### src/rtl/nth_band_predictor_pkg.sv
`default_nettype none
// ============================================================================
// Module   : nth_band_predictor_pkg
// Purpose  : Shared widths and saturation bounds for the n-th band predictor
//            (default 16-bit samples, 10-bit Q1.9 alpha).
// Revision : 1.0 - initial release
// ============================================================================
package nth_band_predictor_pkg;

  localparam int DEF_DATA_WIDTH  = 16;
  localparam int DEF_ALPHA_WIDTH = 10;

  // Difference of two unsigned samples needs one extra sign bit.
  localparam int DIFF_WIDTH = DEF_DATA_WIDTH + 1;
  // Signed difference times unsigned alpha (alpha carries its own zero sign bit).
  localparam int PROD_WIDTH = DEF_DATA_WIDTH + DEF_ALPHA_WIDTH + 1;
  // Alpha is fixed point with one integer bit.
  localparam int ALPHA_FRAC = DEF_ALPHA_WIDTH - 1;

  // Prediction is clamped to the signed DIFF_WIDTH range.
  localparam logic signed [DIFF_WIDTH-1:0] SAT_MAX = {1'b0, {DEF_DATA_WIDTH{1'b1}}};
  localparam logic signed [DIFF_WIDTH-1:0] SAT_MIN = {1'b1, {DEF_DATA_WIDTH{1'b0}}};

endpackage : nth_band_predictor_pkg
`default_nettype wire

### src/rtl/nth_band_predictor_axis_join4.sv
`default_nettype none
// ============================================================================
// Module   : axis_join4
// Purpose  : Joins the xhat sample stream with the three per-block parameter
//            streams. xhat is popped on every fire; the parameter streams are
//            only peeked and get popped together with the last sample of a block.
// Revision : 1.0 - initial release
// ============================================================================
module axis_join4
  import nth_band_predictor_pkg::*;
(
  input  logic xhat_valid,
  input  logic xhat_last_s,
  input  logic alpha_valid,
  input  logic xmean_valid,
  input  logic xhatmean_valid,
  input  logic out_ready,
  output logic xhat_ready,
  output logic alpha_ready,
  output logic xmean_ready,
  output logic xhatmean_ready,
  output logic fire
);

  // Every ready depends on all four valids, so no stream is consumed alone.
  assign fire           = xhat_valid & alpha_valid & xmean_valid & xhatmean_valid & out_ready;
  assign xhat_ready     = fire;
  assign alpha_ready    = fire & xhat_last_s;
  assign xmean_ready    = fire & xhat_last_s;
  assign xhatmean_ready = fire & xhat_last_s;

endmodule : axis_join4
`default_nettype wire

### src/rtl/nth_band_predictor.sv
`default_nettype none
// ============================================================================
// Module   : nth_band_predictor
// Purpose  : xtilde = xmean + alpha*(xhat - xhatmean) for bands >= 1, as a
//            3-stage valid/ready pipeline (diff, scale, offset+saturate).
//            Optional macro NTHBAND_PREDICTOR_ROUNDING_EN selects round-half-up
//            for the alpha scaling instead of floor.
// Revision : 1.0 - initial release
// ============================================================================
module nth_band_predictor
  import nth_band_predictor_pkg::*;
#(
  parameter int DATA_WIDTH  = DEF_DATA_WIDTH,
  parameter int ALPHA_WIDTH = DEF_ALPHA_WIDTH
) (
  input  logic                  clk,
  input  logic                  rst,
  input  logic                  xhat_valid,
  output logic                  xhat_ready,
  input  logic [DATA_WIDTH-1:0] xhat_data,
  input  logic                  xhat_last_s,
  input  logic                  xmean_valid,
  output logic                  xmean_ready,
  input  logic [DATA_WIDTH-1:0] xmean_data,
  input  logic                  xhatmean_valid,
  output logic                  xhatmean_ready,
  input  logic [DATA_WIDTH-1:0] xhatmean_data,
  input  logic                  alpha_valid,
  output logic                  alpha_ready,
  input  logic [ALPHA_WIDTH-1:0] alpha_data,
  output logic                  xtilde_valid,
  input  logic                  xtilde_ready,
  output logic [DATA_WIDTH:0]   xtilde_data
);

  localparam int DW   = DATA_WIDTH + 1;
  localparam int FRAC = ALPHA_WIDTH - 1;
  // One bit beyond the product width so rounding and the mean offset never wrap.
  localparam int SW   = DATA_WIDTH + ALPHA_WIDTH + 2;

  localparam logic signed [SW-1:0] SAT_HI = {{(SW-DATA_WIDTH){1'b0}}, {DATA_WIDTH{1'b1}}};
  localparam logic signed [SW-1:0] SAT_LO = {{(SW-DATA_WIDTH){1'b1}}, {DATA_WIDTH{1'b0}}};

  logic s1_valid, s2_valid, s3_valid;
  logic s1_ready, s2_ready, s3_ready;
  logic fire;

  logic signed [DW-1:0]    s1_diff;
  logic [ALPHA_WIDTH-1:0]  s1_alpha;
  logic [DATA_WIDTH-1:0]   s1_xmean;
  logic signed [SW-1:0]    s2_q;
  logic [DATA_WIDTH-1:0]   s2_xmean;
  logic signed [DW-1:0]    s3_data;

  logic signed [DW-1:0]    diff_next;
  logic signed [SW-1:0]    prod;
  logic signed [SW-1:0]    prod_adj;
  logic signed [SW-1:0]    q_next;
  logic signed [SW-1:0]    sum;
  logic signed [DW-1:0]    sat_next;

  // A stage may load when it is empty or its content leaves this cycle.
  assign s3_ready = !s3_valid | xtilde_ready;
  assign s2_ready = !s2_valid | s3_ready;
  assign s1_ready = !s1_valid | s2_ready;

  axis_join4 u_join (
    .xhat_valid     (xhat_valid),
    .xhat_last_s    (xhat_last_s),
    .alpha_valid    (alpha_valid),
    .xmean_valid    (xmean_valid),
    .xhatmean_valid (xhatmean_valid),
    .out_ready      (s1_ready & ~rst),
    .xhat_ready     (xhat_ready),
    .alpha_ready    (alpha_ready),
    .xmean_ready    (xmean_ready),
    .xhatmean_ready (xhatmean_ready),
    .fire           (fire)
  );

  // Stage arithmetic: difference, scaled product with optional rounding, offset with clamp.
  always_comb begin
    diff_next = $signed({1'b0, xhat_data}) - $signed({1'b0, xhatmean_data});
    prod      = SW'(s1_diff) * SW'($signed({1'b0, s1_alpha}));
`ifdef NTHBAND_PREDICTOR_ROUNDING_EN
    prod_adj  = prod + (SW'(1) <<< (FRAC - 1));
`else
    prod_adj  = prod;
`endif
    q_next    = prod_adj >>> FRAC;
    sum       = s2_q + SW'($signed({1'b0, s2_xmean}));
    if (sum > SAT_HI) begin
      sat_next = SAT_HI[DW-1:0];
    end else if (sum < SAT_LO) begin
      sat_next = SAT_LO[DW-1:0];
    end else begin
      sat_next = sum[DW-1:0];
    end
  end

  // Valid bits of the three stages; reset drops everything in flight.
  always_ff @(posedge clk) begin
    if (rst) begin
      s1_valid <= 1'b0;
      s2_valid <= 1'b0;
      s3_valid <= 1'b0;
    end else begin
      if (s1_ready) s1_valid <= fire;
      if (s2_ready) s2_valid <= s1_valid;
      if (s3_ready) s3_valid <= s2_valid;
    end
  end

  // Data registers follow their valid bits and hold while the stage is stalled.
  always_ff @(posedge clk) begin
    if (s1_ready && fire) begin
      s1_diff  <= diff_next;
      s1_alpha <= alpha_data;
      s1_xmean <= xmean_data;
    end
    if (s2_ready && s1_valid) begin
      s2_q     <= q_next;
      s2_xmean <= s1_xmean;
    end
    if (s3_ready && s2_valid) begin
      s3_data  <= sat_next;
    end
  end

  assign xtilde_valid = s3_valid;
  assign xtilde_data  = s3_data;

endmodule : nth_band_predictor
`default_nettype wire

### config.mk
export PLATFORM = asap7
export DESIGN_NAME = nth_band_predictor
export DESIGN_NICKNAME = d
export VERILOG_FILES = /design/src/rtl/nth_band_predictor_pkg.sv /design/src/rtl/nth_band_predictor_axis_join4.sv /design/src/rtl/nth_band_predictor.sv
export SDC_FILE = /design/constraint.sdc
export NUM_CORES = 1
export LEC_CHECK = 0
export BUFFER_PORTS_ARGS = -buffer_cell BUFx2_ASAP7_75t_R
export CORE_ASPECT_RATIO = 1.4
export CORE_UTILIZATION = 65
export CORNER = BC
export DETAILED_ROUTE_END_ITERATION = 10
export GPL_TIMING_DRIVEN = 0
export PLACE_DENSITY = 0.87
export SETUP_SLACK_MARGIN = 15.0
export SYNTH_ARGS = -nofsm -noshare
export SYNTH_HDL_FRONTEND = slang
export SYNTH_SLANG_ARGS = --single-unit
### constraint.sdc
# times in ps, capacitances in fF
create_clock -name clk -period 1700 [get_ports clk]
set_input_delay 85 -clock clk [delete_from_list [all_inputs] [get_ports clk]]
set_output_delay 85 -clock clk [all_outputs]
set_load 2 [all_outputs]
Word level (Yosys, flattened, before mapping)
Cells that the tools add are included.
- flip-flop bits (word level): 98
- output and inout port bits: 22
- add/sub/neg operators: 2
- multiply operators: 1
- order comparisons: 2
- multiplexer cells: 1
- bitwise logic cells: 10
- reductions and logical operators: 6
- operators by type and width (cell ; count):
    multiplier 17 x 11 -> 28 bit ; 1
    adder 19 x 17 -> 20 bit ; 1
    greater-than comparator 20 x 17 -> 1 bit (second input constant) ; 1
    less-than comparator 20 x 17 -> 1 bit (second input constant) ; 1
    two-way mux 17 bit ; 1
    subtractor 16 x 16 -> 17 bit ; 1
    AND 1 bit ; 6
    logical AND 1 bit ; 3
    logical NOT 1 bit ; 3
    OR 1 bit ; 3
    NOT 1 bit ; 1

Longest topological paths before layout
- depth after elaboration: 7
- depth in mapped cells: 25
- depth with buffers taken out: 25

Modules after synthesis
A second synthesis with hierarchy kept.
- cell total of the unflattened synthesis: 1385
- area, all modules: 161.488 µm²
- modules (own cells, without submodules) (module ; instances ; cells each ; area an instance (µm²) ; seq. area each (µm²)):
    nth_band_predictor ; 1 ; 1380 ; 160.832 ; 28.577
    axis_join4 ; 1 ; 5 ; 0.656 ; 0.000

Worst setup path before layout
OpenSTA, ideal clock, no wires.
- path kind: reg2reg
- from: reg s1_alpha[2]
- to: reg s2_q[15]
- arrival: 576.2 ps
- setup slack: 1108.7 ps
- stages on the path, launching flop included: 23
- path buffers: 2
- clock period less this slack: 591.3 ps
- cells stage by stage: DFFHQNx1 > BUFx2 > BUFx2 > NOR2x1 > FAx1 > INVx1 > FAx1 > INVx1 > FAx1 > INVx1 > FAx1 > INVx1 > FAx1 > OR2x2 > MAJx2 > MAJx2 > AO21x1 > OA211x2 > OA211x2 > MAJx2 > OA211x2 > XOR2x2 > OA21x2
- word-level cells in the longest chain between the ends: 1
- ends and longest elaborated chain (what ; line ; source):
    from (decl) ; nth_band_predictor.sv:49 ; logic [ALPHA_WIDTH-1:0] s1_alpha;
    from (signal assigned) ; nth_band_predictor.sv:118 ; s1_alpha <= alpha_data;
    multiplier 17 x 11 -> 28 bit ; nth_band_predictor.sv:84 ; prod = SW'(s1_diff) * SW'($signed({1'b0, s1_alpha}));
    to (signal assigned) ; nth_band_predictor.sv:122 ; s2_q <= q_next;
    to (decl) ; nth_band_predictor.sv:51 ; logic signed [SW-1:0] s2_q;
No other way between the ends.
A chain may end at the register's enable or synchronous reset.

Final worst setup path
Same ends and word-level chain as after synthesis.

==> results_dict.tcl <==
set metrics [dict create \
    rows 68 \
    dp_cells 1586 \
    routed_wl_um 2700 \
    cpMaxStageDelayCell "FAx1" \
    worst_clock_skew_ps 5.41 \
    dp_hpwl_um 2410 \
    clockBufferDepth 2 \
    worst_setup_path_start_kind "flip-flop" \
    run_status "completed" \
    synthDistinctLibCells 40 \
    grt_first_pass_wirelength_um 4600 \
    synth_warnings 1 \
    reg2reg_to "s2_q[15]$_DFFE_PP_" \
    initial_core_util 0.656 \
    drc_errors 0 \
    cts_buffers 9 \
    criticalPathCategory "reg -> reg" \
    crit_buf_inv 6 \
    hold_buffers 0 \
    drtAntennaViolNets 0 \
    max_freq_mhz 1570 \
    cp_num_cells 22 \
    crit_required_ps 1743 \
    rsz0062_at_grt "no" \
    clock_latency_ps 53 \
    clk_pin_slew_worst_paths_ps 25 \
    synth_area_per_cell_um2 0.116 \
    synthArstFlopShare 0 \
    drive_gt1_frac 0.336 \
    netlist_area_um2 159 \
    drt_iter0_markers 243 \
    slowest_delay_ps 69 \
    synthCells 1363 \
    worstMarginPinSlew_ps 125 \
    relSlewSlack 0.611 \
    hold_violations 0 \
    r2r_start "s1_alpha[2]$_DFFE_PP_" \
    nFillCells 1208 \
    synth_seq_cells 98 \
    setup_viol 0 \
    dieArea_um2 312 \
    synth_fp_nets 1579 \
    post-cts-setup-buffers 0 \
    fin_ws_ps 1065 \
    root_buffer "BUFx4" \
    cp-startpoint "s1_alpha[2]$_DFFE_PP_" \
    dpl_worst_slack_ps 1066 \
    area_growth_pct 7.81 \
    fp.dieW_um 15.2 \
    final_common_cell "INVx1" \
    final_nets 1677 \
    fin_setup_tns_ps 0 \
    period_share 0.374 \
    core_area_um2 242 \
    portBuffers 87 \
    wl_per_cell_um 1.68 \
    vias 10300 \
    ios 88 \
    chipHeight_um 20.5 \
    cts_tree "built" \
    htree_num_levels 3 \
    whs_path_depth 1 \
    crit_top_cell "FAx1" \
    grt_max_degree 21 \
    gp_congestion 0.588 \
    seq_area_frac_synth 0.180 \
    drt_pass1_iterations 6 \
    synth_ff_type "DFFHQNx1" \
    mostFrequentLayoutCells "INVx1, NOR2x1, BUFx2, FAx1, DFFHQNx1" \
    overflow 0 \
    period_needed_ps 635 \
    ctsResizeCount 0 \
    antenna_cells 0 \
    final-instance-count-excl-fill 1602 \
    critPathCaptureType "flip-flop" \
    crit_path_cell_trace "BUFx2 > BUFx2 > NOR2x1 > FAx1 > INVx1 > FAx1 > INVx1 > FAx1 > INVx1 > FAx1 > INVx1 > FAx1 > OR2x2 > MAJx2 > MAJx2 > AO21x1 > OA211x2 > OA211x2 > MAJx2 > OA211x2 > XOR2x2 > OA21x2" \
    r2r_cells 22 \
    r2r_slack_ps 1065 \
    hold_class "reg -> reg" \
    cp.arrival_ps 678 \
    drv_slew 0 \
    critPathTopFamily "adder cells" \
    crit_end "s2_q[15]$_DFFE_PP_" \
    cap_violations 0 \
    via_per_inst 6.41 \
    clock_sinks 98 \
    cp_max_fo 10 \
    grtUsageTotal 0.113 \
    grt_pass1_vias 10400 \
]
==> sequential cells by signal, summed over array words and instances (netlist names) <==
register,count
s1_xmean,16
s2_valid,1
s1_valid,1
s2_xmean,16
s1_diff,17
xtilde_data,17
xtilde_valid,1
s2_q,19
s1_alpha,10
==> cells by family (layout without fill, tap and decap cells) <==
logic type | after synthesis | in the layout | share of synthesized area
adders and majority gates | 189 | 189 | 0.225
xor gates and xnor gates | 127 | 127 | 0.129
buffers and inverters | 376 | 479 | 0.121
and+or+nand+nor | 398 | 398 | 0.222
AOI/OAI and AO/OA | 175 | 175 | 0.124
DFF | 98 | 98 | 0.180
==> worst register-to-register path: stages (launching register included) <==
cell and delay (ps):
DFFHQNx1 52, BUFx2 34, BUFx2 37, NOR2x1 19, FAx1 32, INVx1 13, FAx1 29, INVx1 13
FAx1 30, INVx1 14, FAx1 32, INVx1 15, FAx1 69, OR2x2 32, MAJx2 22, MAJx2 21
AO21x1 16, OA211x2 29, OA211x2 28, MAJx2 26, OA211x2 24, XOR2x2 24, OA21x2 14
==> layer usage <==
layer	GRT usage	wire length [µm]
M5	0.0185	48
M6	0	6
M7	0.00164	4
M2	0.202	774
M4	0.0243	205
M3	0.289	1660
==> cells in the mapped netlist, drive strengths merged, types with 34 or more instances <==
cell,n,share of area
INV,297,0.082
NOR2,188,0.10
FA,150,0.19
DFFHQN,98,0.18
XNOR2,85,0.086
BUF,79,0.039
NAND2,67,0.037
AO21,60,0.033
OR2,57,0.031
XOR2,42,0.042
MAJ,39,0.032
OA21,39,0.025
AND2,34,0.019
==> stage by stage <==
step	instance area (µm²)	hold slack (ps)	utilization
floorplan	159	34.3	-
global placement	169	35.0	0.699
detailed placement	169	35.3	0.699
CTS	171	36.1	0.707
global route	171	37.3	0.707
finish	171	36.2	0.707
==> layout make-up <==
type	instances	area, µm²	share of cell area
Buffer	79	6.14	0.0359
Clock buffer	9	0.919	0.00537
Clock inverter	7	1.17	0.00682
Inverter	297	13.0	0.0759
Multi-Input combinational cell	889	111	0.649
Sequential cell	98	28.6	0.167
Tap cell	136	3.97	0.0232
Timing Repair Buffer	87	6.34	0.0371
==> how the worst min path moves through the flow <==
stage | startpoint | endpoint | slack [ps]
finish | xtilde_data[14]$_SDFFCE_PN1P_ | xtilde_data[14]$_SDFFCE_PN1P_ | 36
global route | xtilde_data[10]$_SDFFCE_PN1P_ | xtilde_data[10]$_SDFFCE_PN1P_ | 37
CTS | xtilde_data[13]$_SDFFCE_PN1P_ | xtilde_data[13]$_SDFFCE_PN1P_ | 36
detailed placement | xtilde_data[13]$_SDFFCE_PN1P_ | xtilde_data[13]$_SDFFCE_PN1P_ | 35
global placement | xtilde_data[10]$_SDFFCE_PN1P_ | xtilde_data[10]$_SDFFCE_PN1P_ | 35
floorplan | xtilde_data[0]$_SDFFCE_PN1P_ | xtilde_data[0]$_SDFFCE_PN1P_ | 34
Power is left out: the tool's default activity adds up to more than one toggle a clock period on the data nets, which glitch-free logic cannot reach.
